[config.mk]
export PLATFORM = asap7
export DESIGN_NAME = spike_count_decoder
export DESIGN_NICKNAME = d
export VERILOG_FILES = /design/src/rtl/spike_count_decoder.sv
export SDC_FILE = /design/constraint.sdc
export NUM_CORES = 1
export LEC_CHECK = 0
export ABC_CLOCK_PERIOD_IN_PS = 390
export BUFFER_PORTS_ARGS = -buffer_cell BUFx2_ASAP7_75t_R
export CAP_MARGIN = 0
export CORE_ASPECT_RATIO = 1.4
export CORE_MARGIN = 1.2
export CORE_UTILIZATION = 61
export CORNER = BC
export CTS_CLUSTER_DIAMETER = 10
export CTS_CLUSTER_SIZE = 40
export DETAILED_ROUTE_END_ITERATION = 8
export PLACE_DENSITY = 0.8
export SKIP_LAST_GASP = 1
export SYNTH_ARGS = -nofsm -noshare
export SYNTH_HDL_FRONTEND = slang
export SYNTH_SLANG_ARGS = --single-unit
[constraint.sdc]
# times in ps, capacitances in fF
create_clock -name clk -period 390 [get_ports clk]
set_clock_uncertainty 20 [all_clocks]
set_input_delay 0 -clock clk [delete_from_list [all_inputs] [get_ports clk]]
set_output_delay 0 -clock clk [all_outputs]
set_load 1 [all_outputs]
[src/rtl/spike_count_decoder.sv]
// Output-side decoder for the IF network: counts spikes per line over a window, then runs a sequential argmax.
// Define SPIKE_DECODER_EARLY_EXIT_EN to end the window once any count reaches EARLY_THRESH (adds early_exit).
`timescale 1ns/1ps
module spike_count_decoder #(
   parameter int NUM_OUTPUTS  = 4,
   parameter int WINDOW       = 64,
   parameter int COUNT_WIDTH  = 8,
   parameter int EARLY_THRESH = 32,
   localparam int IDX_W       = (NUM_OUTPUTS > 1) ? $clog2(NUM_OUTPUTS) : 1
) (
   input  logic                   clk,
   input  logic                   rst,
   input  logic                   start,
   input  logic [NUM_OUTPUTS-1:0] spike_in,
   output logic                   busy,
   output logic                   result_valid,
   input  logic                   result_ready,
   output logic [IDX_W-1:0]       winner,
   output logic [COUNT_WIDTH-1:0] winner_count,
   output logic                   silent,
   output logic                   tie
`ifdef SPIKE_DECODER_EARLY_EXIT_EN
   ,
   output logic                   early_exit
`endif
);

   typedef enum logic [1:0] {ST_IDLE, ST_COUNT, ST_SCAN, ST_DONE} state_t;

   localparam int TMR_W = (WINDOW > 1) ? $clog2(WINDOW) : 1;
   localparam logic [COUNT_WIDTH-1:0] CNT_MAX  = {COUNT_WIDTH{1'b1}};
   localparam logic [COUNT_WIDTH-1:0] CNT_ZERO = {COUNT_WIDTH{1'b0}};
   localparam logic [COUNT_WIDTH-1:0] CNT_ONE  = COUNT_WIDTH'(1);
   localparam logic [TMR_W-1:0]       TMR_ZERO = {TMR_W{1'b0}};
   localparam logic [TMR_W-1:0]       TMR_ONE  = TMR_W'(1);
   localparam logic [TMR_W-1:0]       TMR_LAST = TMR_W'(WINDOW - 1);
   localparam logic [IDX_W-1:0]       IDX_ZERO = {IDX_W{1'b0}};
   localparam logic [IDX_W-1:0]       IDX_ONE  = IDX_W'(1);
   localparam logic [IDX_W-1:0]       IDX_LAST = IDX_W'(NUM_OUTPUTS - 1);
`ifdef SPIKE_DECODER_EARLY_EXIT_EN
   localparam logic EARLY_EN = 1'b1;
`else
   localparam logic EARLY_EN = 1'b0;
`endif

   state_t                   state_q;
   logic [COUNT_WIDTH-1:0]   cnt_q [NUM_OUTPUTS];
   logic [COUNT_WIDTH-1:0]   cnt_d [NUM_OUTPUTS];
   logic [NUM_OUTPUTS-1:0]   over_s;
   logic                     thresh_hit_s;
   logic                     window_end_s;
   logic [TMR_W-1:0]         timer_q;
   logic [IDX_W-1:0]         scan_idx_q;
   logic [COUNT_WIDTH-1:0]   scan_cur_s;
   logic [COUNT_WIDTH-1:0]   run_max_q, run_max_d;
   logic [IDX_W-1:0]         run_idx_q, run_idx_d;
   logic                     run_tie_q, run_tie_d;
   logic                     busy_q, valid_q, silent_q, tie_q;
   logic [IDX_W-1:0]         winner_q;
   logic [COUNT_WIDTH-1:0]   winner_count_q;
`ifdef SPIKE_DECODER_EARLY_EXIT_EN
   logic                     early_seen_q, early_exit_q;
`endif

   // Saturating next counts and the early-exit threshold test on those next counts.
   always_comb begin
      over_s = {NUM_OUTPUTS{1'b0}};
      for (int i = 0; i < NUM_OUTPUTS; i++) begin
         if (spike_in[i] && (cnt_q[i] != CNT_MAX)) begin
            cnt_d[i] = cnt_q[i] + CNT_ONE;
         end else begin
            cnt_d[i] = cnt_q[i];
         end
         over_s[i] = (int'(cnt_d[i]) >= EARLY_THRESH);
      end
      thresh_hit_s = EARLY_EN && (|over_s);
      window_end_s = (timer_q == TMR_LAST) || thresh_hit_s;
   end

   // One argmax step: strictly greater replaces (lowest index wins), equal non-zero flags a tie.
   always_comb begin
      scan_cur_s = cnt_q[scan_idx_q];
      run_max_d  = run_max_q;
      run_idx_d  = run_idx_q;
      run_tie_d  = run_tie_q;
      if (scan_cur_s > run_max_q) begin
         run_max_d = scan_cur_s;
         run_idx_d = scan_idx_q;
         run_tie_d = 1'b0;
      end else if ((scan_cur_s == run_max_q) && (run_max_q != CNT_ZERO)) begin
         run_tie_d = 1'b1;
      end else begin
         run_tie_d = run_tie_q;
      end
   end

   // Control FSM with all state and registered outputs.
   always_ff @(posedge clk) begin
      if (rst) begin
         state_q        <= ST_IDLE;
         for (int i = 0; i < NUM_OUTPUTS; i++) cnt_q[i] <= CNT_ZERO;
         timer_q        <= TMR_ZERO;
         scan_idx_q     <= IDX_ZERO;
         run_max_q      <= CNT_ZERO;
         run_idx_q      <= IDX_ZERO;
         run_tie_q      <= 1'b0;
         busy_q         <= 1'b0;
         valid_q        <= 1'b0;
         winner_q       <= IDX_ZERO;
         winner_count_q <= CNT_ZERO;
         silent_q       <= 1'b0;
         tie_q          <= 1'b0;
`ifdef SPIKE_DECODER_EARLY_EXIT_EN
         early_seen_q   <= 1'b0;
         early_exit_q   <= 1'b0;
`endif
      end else begin
         case (state_q)
            ST_IDLE: begin
               if (start) begin
                  for (int i = 0; i < NUM_OUTPUTS; i++) cnt_q[i] <= CNT_ZERO;
                  timer_q <= TMR_ZERO;
                  busy_q  <= 1'b1;
                  state_q <= ST_COUNT;
`ifdef SPIKE_DECODER_EARLY_EXIT_EN
                  early_seen_q <= 1'b0;
                  early_exit_q <= 1'b0;
`endif
               end else begin
                  state_q <= ST_IDLE;
               end
            end
            ST_COUNT: begin
               for (int i = 0; i < NUM_OUTPUTS; i++) cnt_q[i] <= cnt_d[i];
               timer_q <= timer_q + TMR_ONE;
               if (window_end_s) begin
                  scan_idx_q <= IDX_ZERO;
                  run_max_q  <= CNT_ZERO;
                  run_idx_q  <= IDX_ZERO;
                  run_tie_q  <= 1'b0;
                  state_q    <= ST_SCAN;
`ifdef SPIKE_DECODER_EARLY_EXIT_EN
                  early_seen_q <= thresh_hit_s && (timer_q != TMR_LAST);
`endif
               end else begin
                  state_q <= ST_COUNT;
               end
            end
            ST_SCAN: begin
               run_max_q  <= run_max_d;
               run_idx_q  <= run_idx_d;
               run_tie_q  <= run_tie_d;
               scan_idx_q <= scan_idx_q + IDX_ONE;
               if (scan_idx_q == IDX_LAST) begin
                  winner_q       <= run_idx_d;
                  winner_count_q <= run_max_d;
                  silent_q       <= (run_max_d == CNT_ZERO);
                  tie_q          <= run_tie_d;
                  busy_q         <= 1'b0;
                  valid_q        <= 1'b1;
                  state_q        <= ST_DONE;
`ifdef SPIKE_DECODER_EARLY_EXIT_EN
                  early_exit_q   <= early_seen_q;
`endif
               end else begin
                  state_q <= ST_SCAN;
               end
            end
            ST_DONE: begin
               if (result_ready) begin
                  valid_q <= 1'b0;
                  state_q <= ST_IDLE;
               end else begin
                  state_q <= ST_DONE;
               end
            end
            default: begin
               busy_q  <= 1'b0;
               valid_q <= 1'b0;
               state_q <= ST_IDLE;
            end
         endcase
      end
   end

   assign busy         = busy_q;
   assign result_valid = valid_q;
   assign winner       = winner_q;
   assign winner_count = winner_count_q;
   assign silent       = silent_q;
   assign tie          = tie_q;
`ifdef SPIKE_DECODER_EARLY_EXIT_EN
   assign early_exit   = early_exit_q;
`endif

endmodule

[asap7_excerpts/config.mk]
# From asap7/config.mk (excerpt)
# A value set with ?= is a default, which the design's own settings replace.
export DONT_USE_CELLS          = *x1p*_ASAP7* *xp*_ASAP7*
export DONT_USE_CELLS          += SDF* ICG*
export IO_PLACER_H             ?= M4
export IO_PLACER_V             ?= M5
export MIN_ROUTING_LAYER       ?= M2
export MIN_CLK_ROUTING_LAYER   ?= M4
export MAX_ROUTING_LAYER       ?= M7
[asap7_excerpts/tech.lef]
# From asap7/lef/asap7_tech_1x_201209.lef (excerpt)
LAYER M1
  TYPE ROUTING ;
  DIRECTION VERTICAL ;
  PITCH 0.036 ;
  WIDTH 0.018 ;
END M1
LAYER M2
  TYPE ROUTING ;
  DIRECTION HORIZONTAL ;
  WIDTH 0.018 ;
  PITCH 0.045 0.036 ;
END M2
LAYER M3
  TYPE ROUTING ;
  DIRECTION VERTICAL ;
  PITCH 0.036 ;
  WIDTH 0.018 ;
END M3
LAYER M4
  TYPE ROUTING ;
  DIRECTION HORIZONTAL ;
  PITCH 0.048 ;
  WIDTH 0.024 ;
END M4
LAYER M5
  TYPE ROUTING ;
  DIRECTION VERTICAL ;
  PITCH 0.048 ;
  WIDTH 0.024 ;
END M5
LAYER M6
  TYPE ROUTING ;
  DIRECTION HORIZONTAL ;
  PITCH 0.064 ;
  WIDTH 0.032 ;
END M6
LAYER M7
  TYPE ROUTING ;
  DIRECTION VERTICAL ;
  PITCH 0.064 ;
  WIDTH 0.032 ;
  TYPE ROUTING ;
  DIRECTION VERTICAL ;
END M7
# From asap7/lef/asap7sc7p5t_28_R_1x_220121a.lef (excerpt)
SITE asap7sc7p5t
  CLASS CORE ;
  SIZE 0.054 BY 0.270 ;
END asap7sc7p5t
[asap7_excerpts/setRC.tcl]
# From asap7/setRC.tcl (excerpt)
# Resistance in kohm and capacitance in fF, per um of wire. Final timing uses extracted values instead.
set_layer_rc -layer M2 -resistance 4.62311E-02 -capacitance 1.84542E-01
set_layer_rc -layer M3 -resistance 3.63251E-02 -capacitance 1.53955E-01
set_layer_rc -layer M4 -resistance 2.03083E-02 -capacitance 1.89434E-01
set_layer_rc -layer M5 -resistance 1.93005E-02 -capacitance 1.71593E-01
set_layer_rc -layer M6 -resistance 1.18619E-02 -capacitance 1.76146E-01
set_layer_rc -layer M7 -resistance 1.25311E-02 -capacitance 1.47030E-01
set_wire_rc -signal -resistance 3.23151E-02 -capacitance 1.73323E-01
set_wire_rc -clock -resistance 5.13971E-02 -capacitance 1.44549E-01
[asap7_excerpts/cells.lib]
/* Excerpt of the cell library that the flow read, with its values unchanged. It holds, for a
   selection of cell families, the type with the most total area after synthesis of run 1. It also
   covers part of the worst setup path after layout of run 1. Some of that path's arcs have their
   delay table, with only the index points near the path's slews and loads. Where several tables fit
   an arc's edges, the slowest sets its delay; tables that set no delay on this path are left out.
   All files have the units and conditions of the first. Everything else is left out. */
/* asap7/lib/NLDM/asap7sc7p5t_AO_RVT_FF_nldm_211120.lib.gz */
library (asap7sc7p5t_AO_RVT_FF_nldm_211120) {
  delay_model : table_lookup;
  capacitive_load_unit (1,ff);
  leakage_power_unit : "1pW";
  time_unit : "1ps";
  voltage_unit : "1V";
  nom_temperature : 0;
  nom_voltage : 0.77;
  operating_conditions (PVT_0P77V_0C) {
    process : 1;
    temperature : 0;
    voltage : 0.77;
  }
  cell (AO21x1_ASAP7_75t_R) {
    area : 0.08748;
    leakage_power () {
      value : 82.0151;
    }
    pin (Y) {
      direction : output;
      function : "(A1 * A2) + (B)";
    }
    pin (A1) {
      direction : input;
      capacitance : 0.620008;
    }
    pin (A2) {
      direction : input;
      capacitance : 0.634173;
    }
    pin (B) {
      direction : input;
      capacitance : 0.634463;
    }
  }
}
/* asap7/lib/NLDM/asap7sc7p5t_OA_RVT_FF_nldm_211120.lib.gz */
library (asap7sc7p5t_OA_RVT_FF_nldm_211120) {
  lu_table_template (delay_template_7x7_x1) {
    variable_1 : input_net_transition;
    variable_2 : total_output_net_capacitance;
  }
  cell (OA211x2_ASAP7_75t_R) {
    area : 0.11664;
    pin (Y) {
      direction : output;
      function : "(A1 * B * C) + (A2 * B * C)";
      timing () {
        related_pin : "B";
        timing_sense : positive_unate;
        timing_type : combinational;
        when : "(A1 * A2 * C)";
        cell_fall (delay_template_7x7_x1) {
          index_1 ("5, 10, 20");
          index_2 ("1.44, 2.88, 5.76");
          values ( \
            "25.5709, 28.4498, 33.0229", \
            "27.1545, 30.0301, 34.6137", \
            "30.2822, 33.1619, 37.7473" \
          );
        }
      }
    }
    pin (A1) {
      direction : input;
      capacitance : 0.541166;
    }
    pin (A2) {
      direction : input;
      capacitance : 0.570419;
    }
    pin (B) {
      direction : input;
      capacitance : 0.437017;
    }
    pin (C) {
      direction : input;
      capacitance : 0.447261;
    }
  }
  cell (OA21x2_ASAP7_75t_R) {
    area : 0.10206;
    leakage_power () {
      value : 118.393;
    }
    pin (Y) {
      direction : output;
      function : "(A1 * B) + (A2 * B)";
    }
    pin (A1) {
      direction : input;
      capacitance : 0.618357;
    }
    pin (A2) {
      direction : input;
      capacitance : 0.64849;
    }
    pin (B) {
      direction : input;
      capacitance : 0.636321;
    }
  }
}
/* asap7/lib/NLDM/asap7sc7p5t_SIMPLE_RVT_FF_nldm_211120.lib.gz */
library (asap7sc7p5t_SIMPLE_RVT_FF_nldm_250407) {
  lu_table_template (delay_template_7x7) {
    variable_1 : input_net_transition;
    variable_2 : total_output_net_capacitance;
  }
  cell (NAND2x1_ASAP7_75t_R) {
    area : 0.08748;
    pin (Y) {
      direction : output;
      function : "(!A) + (!B)";
      timing () {
        related_pin : "B";
        timing_sense : negative_unate;
        timing_type : combinational;
        cell_fall (delay_template_7x7) {
          index_1 ("40, 80, 160");
          index_2 ("0.72, 1.44");
          values ( \
            "9.01385, 12.2779", \
            "10.4924, 14.7092", \
            "11.2839, 16.9624" \
          );
        }
      }
    }
    pin (A) {
      direction : input;
      capacitance : 1.07898;
    }
    pin (B) {
      direction : input;
      capacitance : 1.08055;
    }
  }
  cell (NOR2x1_ASAP7_75t_R) {
    area : 0.08748;
    cell_leakage_power : 45.8729;
    leakage_power () {
      value : 45.8729;
    }
    pin (Y) {
      direction : output;
      function : "(!A * !B)";
      timing () {
        related_pin : "A";
        timing_sense : negative_unate;
        timing_type : combinational;
        cell_rise (delay_template_7x7) {
          index_1 ("10, 20");
          index_2 ("2.88, 5.76, 11.52");
          values ( \
            "13.8263, 21.2394, 35.9857", \
            "16.2116, 23.694, 38.4751" \
          );
        }
      }
    }
    pin (A) {
      direction : input;
      capacitance : 1.08944;
    }
    pin (B) {
      direction : input;
      capacitance : 1.10419;
    }
  }
  cell (OR3x1_ASAP7_75t_R) {
    area : 0.08748;
    cell_leakage_power : 72.8067;
    leakage_power () {
      value : 72.8067;
    }
    pin (Y) {
      direction : output;
      function : "(A) + (B) + (C)";
    }
    pin (A) {
      direction : input;
      capacitance : 0.653695;
    }
    pin (B) {
      direction : input;
      capacitance : 0.613187;
    }
    pin (C) {
      direction : input;
      capacitance : 0.646268;
    }
  }
  cell (XNOR2x2_ASAP7_75t_R) {
    area : 0.16038;
    pin (Y) {
      direction : output;
      function : "(A * B) + (!A * !B)";
      timing () {
        related_pin : "B";
        timing_sense : negative_unate;
        timing_type : combinational;
        when : "!A";
        cell_fall (delay_template_7x7) {
          index_1 ("10, 20, 40");
          index_2 ("1.44, 2.88");
          values ( \
            "25.7601, 28.3497", \
            "27.6704, 30.2613", \
            "30.3133, 32.8804" \
          );
        }
      }
    }
    pin (A) {
      direction : input;
      capacitance : 1.08224;
    }
    pin (B) {
      direction : input;
      capacitance : 1.01434;
    }
  }
}
/* asap7/lib/NLDM/asap7sc7p5t_SEQ_RVT_FF_nldm_220123.lib */
library (asap7sc7p5t_SEQ_RVT_FF_nldm_220123) {
  lu_table_template (delay_template_7x7) {
    variable_1 : input_net_transition;
    variable_2 : total_output_net_capacitance;
  }
  cell (DFFHQNx1_ASAP7_75t_R) {
    area : 0.2916;
    leakage_power () {
      value : 150.698;
    }
    pin (QN) {
      direction : output;
      function : "IQN";
      timing () {
        related_pin : "CLK";
        timing_sense : non_unate;
        timing_type : rising_edge;
        cell_rise (delay_template_7x7) {
          index_1 ("5, 10, 20");
          index_2 ("0.72, 1.44, 2.88");
          values ( \
            "33.7549, 37.0862, 42.5329", \
            "35.3278, 38.6193, 44.0722", \
            "37.8917, 41.225, 46.6707" \
          );
        }
      }
    }
    pin (CLK) {
      direction : input;
      capacitance : 0.52201;
    }
    pin (D) {
      direction : input;
      capacitance : 0.62135;
    }
    ff (IQN,IQNN) {
      clocked_on : "CLK";
      next_state : "!D";
    }
  }
}
# == Cells and area after synthesis of run 1, for the excerpt's cell types ==
# synth_cells_by_type
cell_type,count,area_um2
DFFHQNx1,69,20.120
AO21x1,39,3.412
OA21x2,31,3.164
OA211x2,27,3.149
OR3x1,36,3.149
NOR2x1,34,2.974
NAND2x1,32,2.799
XNOR2x2,9,1.443
types not in the excerpt (26),192,17.540
total,469,57.751

# == Worst setup path after layout of run 1, arc by arc ==
# Loads are pin plus wire capacitance. Wire resistance can move a delay away from a plain table lookup.
# layout_path_start
path_type,register to register
launch_clk_at_ps,46.0
# layout_arcs
cell_type,arc,edge_in_out,wire_delay_in_ps,input_slew_ps,fanout,output_load_fF,arc_delay_ps
DFFHQNx1,CLK->QN,rise->rise,0.0,16.2,1,0.91,37.8
BUFx3,A->Y,rise->rise,0.1,13.6,32,28.67,36.2
NAND2x1,B->Y,rise->fall,6.0,67.4,1,0.54,9.1
OA211x2,B->Y,fall->fall,0.0,14.3,1,1.14,27.9
NOR2x1,A->Y,fall->rise,0.1,10.5,6,5.78,21.0
XNOR2x2,B->Y,rise->fall,0.9,37.9,2,1.28,29.7
AO32x1,A2->Y,fall->fall,0.1,8.7,3,3.38,28.8
AO21x2,A2->Y,fall->fall,0.3,21.9,8,6.46,28.8
NAND2x1,B->Y,fall->rise,0.4,21.1,13,11.90,41.2
AOI211x1,A2->Y,rise->fall,1.0,79.8,1,0.77,26.6
OA21x2,A2->Y,fall->fall,0.1,29.6,1,0.69,22.2
# layout_path_end
t_arrival_ps,364.3
required_ps,415.6
path_slack_ps,51.3

==> results of run 1 <==
[metrics by stage]
step | cell area (sq um) | worst slack [ps] | cells | hold slack [ps] | util [%]
finish | 63.9 | 51.3 | 599 | 1.68 | 69.1
global route | 63.9 | 42.2 | 599 | 1.66 | 69.1
CTS | 63.8 | 54.6 | 598 | 0.848 | 69.0
detailed placement | 60.0 | 54.3 | 555 | 5.79 | 64.9
global placement | 60.0 | 60.5 | 555 | 5.15 | 64.9
floorplan | 57.8 | 84.2 | 469 | -10.1 | -
[cells in the mapped netlist, drive strengths merged]
| cell type | instances | area, sq um |
|---|---|---|
| BUF | 21 | 1.87 |
| NAND2 | 33 | 2.95 |
| INV | 53 | 2.33 |
| AOI21 | 24 | 2.80 |
| AO21 | 40 | 3.51 |
| AND2 | 11 | 1.02 |
| AO32 | 4 | 0.467 |
| NOR2 | 34 | 2.97 |
| OA211 | 27 | 3.15 |
| AO33 | 1 | 0.146 |
| OAI22 | 5 | 0.729 |
| OAI21 | 10 | 1.17 |
| OA21 | 31 | 3.16 |
| DFFHQN | 69 | 20.1 |
| OR2 | 10 | 0.875 |
| OR4 | 6 | 0.612 |
| OR5 | 2 | 0.233 |
| AND3 | 17 | 1.49 |
| XNOR2 | 9 | 1.44 |
| OA22 | 1 | 0.146 |
| MAJ | 2 | 0.262 |
| AOI211 | 10 | 1.75 |
| OR3 | 36 | 3.15 |
| NOR3 | 1 | 0.160 |
| AND4 | 12 | 1.24 |
[how the worst max path moves through the flow]
stage,startpoint,end
global route,register,run_max_q[6]$_SDFFE_PP0P_
CTS,register,run_max_q[4]$_SDFFE_PP0P_
floorplan,register,winner[0]$_SDFFE_PP0P_
global placement,register,run_max_q[6]$_SDFFE_PP0P_
detailed placement,register,run_max_q[4]$_SDFFE_PP0P_
finish,register,run_max_q[6]$_SDFFE_PP0P_
[area by class of cell]
type                       instances  area, sq um  share of cell area, %
clock inverter                     2        0.146                  0.228
inverter                          53         2.33                   3.65
timing repair buffer              51         3.75                   5.86
clock buffer                      14         1.69                   2.65
sequential                        69         20.1                   31.5
tap                               84         2.45                   3.83
multi-input combinational        326         33.4                   52.3
[cells in the final DEF (no fill, tap or decap), drive strengths merged]
| cell | n |
|---|---|
| MAJ | 2 |
| AND3 | 17 |
| DFFHQN | 69 |
| AO21 | 40 |
| AOI21 | 24 |
| OA211 | 27 |
| AND2 | 11 |
| INV | 55 |
| NOR2 | 34 |
| OR4 | 6 |
| XNOR2 | 9 |
| BUF | 65 |
| OAI22 | 5 |
| AO33 | 1 |
| OR2 | 10 |
| OR5 | 2 |
| AND4 | 12 |
| OA21 | 31 |
| NOR3 | 1 |
| OA22 | 1 |
| OR3 | 36 |
| AOI211 | 10 |
| AO32 | 4 |
| OAI21 | 10 |
| NAND2 | 33 |
[critical path, cell delays in order, from the launching register on]
cell,delay (ps)
DFFHQNx1,38
BUFx3,36
NAND2x1,9
OA211x2,28
NOR2x1,21
XNOR2x2,30
AO32x1,29
AO21x2,29
NAND2x1,41
AOI211x1,27
OA21x2,22
[per-layer routing]
metal,vias to the layer above,track usage [%]
M2,2290,18.7
M5,0,3.16
M7,-,0
M1,1723,-
M4,29,1.44
M3,184,19.9
M6,0,0
[power by group]
part           switching [mW]  leakage [nW]  internal, mW  total (mW)
sequential             0.0120          11.4         0.277       0.289
clock                  0.0962          1.46         0.107       0.204
combinational          0.0720          27.9        0.0598       0.132
total                   0.180          40.7         0.444       0.624
[logic make-up (layout without fill, tap and decap cells)]
logic type	after synthesis	after routing	synth area share, %
AO/OA/AOI/OAI	153	153	29.5
XOR/XNOR	9	9	2.50
adder cells (fa/ha/maj)	2	2	0.454
buffers and inverters	74	120	7.27
flip-flops	69	69	34.8
AND/OR/NAND/NOR	162	162	25.4
[state kept, by name (all words and copies together) (netlist names), named ones only]
| name | count |
|---|---|
| run_tie_q | 1 |
| run_idx_q | 2 |
| result_valid | 1 |
| winner_count | 8 |
| timer_q | 6 |
| state_q | 2 |
| winner | 2 |
| silent | 1 |
| busy | 1 |
| scan_idx_q | 2 |
| cnt_q | 32 |
| tie | 1 |
| run_max_q | 8 |
==> impl_metrics.yaml, run 1 <==
clocking:
  cts_setup_buffers: 0
  cts_buffers: 9
  h-tree-depth: 3
  cts.path.max_buffers: 2
  cts.repair.resized: 0
  ctsHoldBuffers: 27
  root_buffer: "BUFx4"
  cts_tree: "done"
  path_clk_slew_ps: 17
  clk-insertion-delay-late_ps: 48
  cts.sinks: 69
global_route:
  grt_max_degree: 33
  grt_pass1_vias: 3943
  gr-total-overflow: 0
  grt_pass1_wl_microns: 1760
  grt_use_total_pct: 8.97
floorplanning:
  dieArea_sq_um: 148
  num_rows: 42
  coreArea_sq_um: 92.5
  io_pins: 22
  initial_utilization_pct: 62.5
  die_w_microns: 10.6
  die_h_microns: 13.9
pwr:
  total_power_uw: 624
  vdd_drop_max_uv: 3110
  leakage_nw: 40.7
  powerDensity_mw_per_mm2: 9770
synth:
  synthCells: 469
  syn-num-nets: 477
  ys_ff_latch: 69
  ys_types: 34
  ys_seq_area_share_pct: 34.8
  synthesis.area_sq_um: 57.8
  syn_area_per_cell_sq_um: 0.123
  synth_warnings: 1
placement:
  dpl.hpwl_microns: 760
  numPortBuffers: 21
  gp_congestion: 0.587
hold_path:
  holdPathEnd: "cnt_q[0][1]$_SDFFCE_PN0P_"
  hold_path_depth: 7
  hp-start: "spike_in[0]"
  hold_path.class: "input pin to register"
route:
  drc: 0
  first_pass_iters: 4
  postRouteAntennaNets: 0
  m4WireLength_microns: 57
  drt_iter0_markers: 98
  wire_per_inst_microns: 1.73
  routed.top_layer: "M5"
  viasPerCell: 7.06
  drt-m2-wl_microns: 379
  routed_wl_microns: 1040
  wl_m3_microns: 569
  vias: 4226
layout:
  diodes: 0
  area_growth_syn_to_layout_pct: 10.7
  drive_above_1_share_pct: 31.7
  fill_cells: 510
  nets: 518
worst_setup_path:
  path_class: "register to register"
  end_kind: "register"
  reg2reg_to: "run_max_q[6]$_SDFFE_PP0P_"
  regToRegSetupSlack_ps: 51
  cp_data_required_time_ps: 416
  critical_path.max_fanout: 32
  cp.arrival_ps: 364
  crit_path_start_kind: "register"
  r2r_cells: 10
run_status:
  status: "completed"
sta:
  drv_slew: 0
  setup_violations: 0
  hold_viol: 0
  slew_headroom_pct: 65.7
  fmax_ghz: 2.95
  setup_tns_ps: 0
  rsz0062_at_grt: "no"
  fin_crit_ps: 339
  worst_pin_slew_ps: 110
  fin_crit_sh_pct: 86.9
job:
  drv_cap: 0
(Power assumes the default switching activity.)
==> inputs of run 2 (changes only) <==
--- a/config.mk
+++ b/config.mk
@@ -15,7 +15,7 @@
 export CTS_CLUSTER_DIAMETER = 10
 export CTS_CLUSTER_SIZE = 40
 export DETAILED_ROUTE_END_ITERATION = 8
-export PLACE_DENSITY = 0.8
+export PLACE_DENSITY = 0.86
 export SKIP_LAST_GASP = 1
 export SYNTH_ARGS = -nofsm -noshare
 export SYNTH_HDL_FRONTEND = slang
==> impl_metrics.yaml, run 2 (synthesis results as in run 1) <==
pwr:
  seqPwrFrac_pct: 48.3
  powerDensity_mw_per_mm2: 9420
  pwr-share-comb_pct: 22.1
  vdd_drop_max_uv: 3150
  p_int_uw: 423
  leakage_nw: 40.4
  total_power_uw: 599
  power_frac_clock_pct: 29.6
  p_sw_uw: 176
  switching_share_pct: 29.3
global_route:
  gr-total-overflow: 0
  grt_use_total_pct: 9.04
  grt_max_degree: 33
  grt_pass1_wl_microns: 1760
  grt_pass1_vias: 4036
clocking:
  cts_buffers: 9
  root_buffer: "BUFx4"
  path_clk_slew_ps: 16
  h-tree-depth: 3
  cts_tree: "done"
  clk-insertion-delay-late_ps: 46
  cts.path.max_buffers: 2
  cts.sinks: 69
placement:
  dpl.hpwl_microns: 762
  gp_congestion: 0.581
  dp.cells: 555
  numPortBuffers: 21
worst_setup_path:
  critical_path.max_fanout: 32
  path_class: "register to register"
  crit_path_start_kind: "register"
  cp_data_required_time_ps: 414
  cp.arrival_ps: 361
  end_kind: "register"
sta:
  rsz0062_at_grt: "no"
  hold_viol: 0
  worst_pin_slew_ps: 110
  setup_violations: 0
  hold_ws_ps: 2.27
  fmax_ghz: 2.97
  fin_crit_ps: 337
  slew_headroom_pct: 65.6
  drv_slew: 0
  fin_crit_sh_pct: 86.4
  setup_tns_ps: 0
floorplanning:
  initial_utilization_pct: 62.5
  io_pins: 22
  coreArea_sq_um: 92.5
  die_w_microns: 10.6
  dieArea_sq_um: 148
  die_h_microns: 13.9
  num_rows: 42
layout:
  fin_cells: 597
  final_common_cell: "DFFHQNx1"
  area_growth_syn_to_layout_pct: 10.1
  top_register: "cnt_q"
  drive_above_1_share_pct: 31.4
  nets: 518
  final_core_util_pct: 68.7
  layout_common_cells: "DFFHQNx1, INVx1, BUFx2, AO21x1, OR3x1"
  diodes: 0
  largest_register_ffs: 32
route:
  drt_iter0_markers: 84
  wire_per_inst_microns: 1.75
  viasPerCell: 7.04
  postRouteAntennaNets: 0
  routed_wl_microns: 1040
  first_pass_iters: 4
  vias: 4204
  drc: 0
run_status:
  status: "completed"
job:
  drv_cap: 0
hold_path:
  hold_path.class: "input pin to register"
==> run 2: cell types whose count changed in the layout (fill, tap and decap cells not counted), sizes merged <==
| cell | previous run | this run |
|---|---|---|
| BUF | 65 | 64 |
| INV | 55 | 54 |
==> run 2: worst paths after layout <==
path                              from                         to  slack [ps]  cells past startpoint
max                           register  run_max_q[6]$_SDFFE_PP0P_          53                     10
min                                rst    timer_q[5]$_SDFFE_PP0P_           2                      5
max reg2reg                   register  run_max_q[6]$_SDFFE_PP0P_          53                     10
min reg2reg  cnt_q[3][4]$_SDFFCE_PN0P_  cnt_q[3][4]$_SDFFCE_PN0P_          17                      1
==> run 2: power groups by stage <==
stage                     clock (mW)  sequential, mW  combinational [mW]
final                          0.177           0.289               0.132
after global routing           0.186           0.289               0.137
after CTS                      0.178           0.289               0.131
after detailed placement           0           0.299               0.126
after global placement             0           0.298               0.124
after floorplan                    0           0.296               0.118
==> run 2: per-layer routing <==
| layer | global-route usage, % | routed length [microns] | vias to the layer above |
|---|---|---|---|
| M3 | 20.3 | 581 | 200 |
| M4 | 1.79 | 64 | 33 |
| M5 | 3.44 | 28 | 0 |
| M7 | 0 | 0 | - |
| M1 | - | - | 1721 |
| M6 | 0 | 0 | 0 |
| M2 | 18.0 | 368 | 2250 |
==> run 2: through the flow <==
| stage | worst slack (ps) | instance area [sq um] |
|---|---|---|
| after floorplan | 84.2 | 57.8 |
| after global placement | 60.1 | 60.0 |
| after detailed placement | 55.1 | 60.0 |
| after CTS | 57.2 | 63.6 |
| after global routing | 44.4 | 63.6 |
| final | 53.1 | 63.6 |
==> run 2: critical path: stages, from the launching register on <==
cell and delay, ps:
DFFHQNx1 37, BUFx3 35, NAND2x1 9, OA211x2 30, NOR2x1 18, XNOR2x2 29, AO32x1 29, AO21x2 30
NAND2x1 40, AOI211x1 27, OA21x2 22
==> run 2: layout make-up <==
cell class,count,area (sq um)
timing repair buffer,51,3.75
clock buffer,13,1.41
clock inverter,1,0.0729
inverter,53,2.33
tap,84,2.45
sequential,69,20.1
fill,493,28.9
multi-input combinational,326,33.4
==> run 2: what timing repair did <==
action / CTS / global route
hold endpoints to repair: 66 / 0
gates resized for setup: 0 / 0
hold buffers: 28 / 0
setup buffers: 0 / 0
==> inputs of run 3 (changes only) <==
--- a/config.mk
+++ b/config.mk
@@ -10,12 +10,13 @@
 export CAP_MARGIN = 0
 export CORE_ASPECT_RATIO = 1.4
 export CORE_MARGIN = 1.2
-export CORE_UTILIZATION = 61
+export CORE_UTILIZATION = 63
 export CORNER = BC
+export CTS_BUF_LIST = BUFx8_ASAP7_75t_R
 export CTS_CLUSTER_DIAMETER = 10
 export CTS_CLUSTER_SIZE = 40
 export DETAILED_ROUTE_END_ITERATION = 8
-export PLACE_DENSITY = 0.86
+export PLACE_DENSITY = 0.89
 export SKIP_LAST_GASP = 1
 export SYNTH_ARGS = -nofsm -noshare
 export SYNTH_HDL_FRONTEND = slang
==> impl_metrics.yaml, run 3 (synthesis results as in run 1) <==
job:
  drv_cap: 0
clocking:
  h-tree-depth: 3
  cts_tree: "done"
  root_buffer: "BUFx8"
  cts_setup_buffers: 0
  clk-insertion-delay-late_ps: 41
  path_clk_slew_ps: 12
  cts_buffers: 9
  cts.sinks: 69
  cts.path.max_buffers: 2
floorplanning:
  coreArea_sq_um: 89.1
  dieArea_sq_um: 144
  initial_utilization_pct: 64.8
  die_w_microns: 10.5
  num_rows: 41
  die_h_microns: 13.7
  io_pins: 22
route:
  viasPerCell: 7.17
  vias: 4215
  routed_wl_microns: 1060
  drc: 0
  wire_per_inst_microns: 1.79
  postRouteAntennaNets: 0
  first_pass_iters: 4
  drt_iter0_markers: 110
placement:
  dp.cells: 553
  dpl.hpwl_microns: 750
  numPortBuffers: 21
  gp_congestion: 0.584
worst_setup_path:
  cp.arrival_ps: 353
  crit_path_start_kind: "register"
  path_delay_family: "compound AO/OA/AOI/OAI gates"
  crit_buf_inv: 1
  critical_path.max_fanout: 32
  critPathMaxStageDelay_ps: 40
  r2r_cells: 10
  crit_cells: 10
  regToRegSetupSlack_ps: 54
  path_cells: "BUFx3, NAND2x1, OA211x2, NOR2x1, XNOR2x2, AO32x1, AO21x2, NAND2x1, AOI211x1, OA21x2"
  path_common_cell: "NAND2x1"
  path_class: "register to register"
  end_kind: "register"
  cpMaxStageDelayCell: "NAND2x1"
  cp_data_required_time_ps: 407
pwr:
  leakage_nw: 40.7
  powerDensity_mw_per_mm2: 10300
  vdd_drop_max_uv: 3640
layout:
  largest_register_ffs: 32
  top_register: "cnt_q"
  drive_above_1_share_pct: 30.4
  fin_cells: 588
  fill_cells: 461
  final_common_cell: "DFFHQNx1"
  layout_common_cells: "DFFHQNx1, INVx1, BUFx2, AO21x1, OR3x1"
  nets: 510
  area_growth_syn_to_layout_pct: 10.2
  diodes: 0
global_route:
  grt_pass1_wl_microns: 1750
  grt_pass1_vias: 3983
  grt_max_degree: 33
  grt_use_total_pct: 9.08
  gr-total-overflow: 0
run_status:
  status: "completed"
sta:
  setup_violations: 0
  setup_tns_ps: 0
  hold_ws_ps: 1.10
  fmax_ghz: 2.98
  drv_slew: 0
  fin_crit_sh_pct: 86.2
  slew_headroom_pct: 65.8
  rsz0062_at_grt: "no"
  fin_crit_ps: 336
  hold_viol: 0
  worst_pin_slew_ps: 110
hold_path:
  hold_path.class: "input pin to register"
  hold_path_depth: 4
==> run 3: changes by cell type in the layout (fill, tap and decap cells not counted), sizes merged <==
cell,delta
BUF,-10
INV,+3
==> run 3: metrics by stage <==
stage	cell area (sq um)	worst slack (ps)	power [mW]	util (%)
6_report	63.6	54.0	0.653	71.5
5_1_grt	63.6	46.6	0.666	71.5
4_1_cts	63.6	58.5	0.652	71.5
3_5_place_dp	60.0	57.2	0.423	67.3
3_3_place_gp	60.0	60.0	0.422	67.3
2_1_floorplan	57.8	84.2	0.413	-
==> run 3: where the power goes <==
part	internal [mW]	switching, mW
registers	0.279	0.0118
logic	0.0586	0.0714
clock network	0.131	0.101
total	0.468	0.184
==> run 3: worst paths after layout <==
check                         endpoint                      start
max          run_max_q[6]$_SDFFE_PP0P_                   register
min           cnt_q[2][5]$_SDFFE_PP0P_                        rst
max reg2reg  run_max_q[6]$_SDFFE_PP0P_                   register
min reg2reg  cnt_q[3][4]$_SDFFCE_PN0P_  cnt_q[3][4]$_SDFFCE_PN0P_
==> run 3: layout make-up <==
| type | instances | area (sq um) | share of cell area [%] |
|---|---|---|---|
| Timing Repair Buffer | 43 | 3.16 | 4.97 |
| Inverter | 53 | 2.33 | 3.67 |
| Sequential cell | 69 | 20.1 | 31.6 |
| Tap cell | 82 | 2.39 | 3.76 |
| Clock buffer | 11 | 1.92 | 3.02 |
| Clock inverter | 4 | 0.277 | 0.435 |
| Multi-Input combinational cell | 326 | 33.4 | 52.5 |
==> run 3: metal layers <==
| layer | GRT usage [%] | routed length (microns) |
|---|---|---|
| M3 | 19.9 | 571 |
| M5 | 3.53 | 36 |
| M7 | 0 | 0 |
| M6 | 0 | 0 |
| M4 | 2.27 | 70 |
| M2 | 18.2 | 376 |
==> run 3: repair_timing <==
item | CTS | global route
endpoints found under the hold margin | 58 | 0
resized for setup | 0 | 0
hold buffers | 20 | 0
==> run 3: worst reg2reg max path: stages, from the launching register on <==
cell and delay [ps]:
DFFHQNx1 36, BUFx3 37, NAND2x1 15, OA211x2 28
NOR2x1 20, XNOR2x2 30, AO32x1 29, AO21x2 29
NAND2x1 41, AOI211x1 27, OA21x2 22
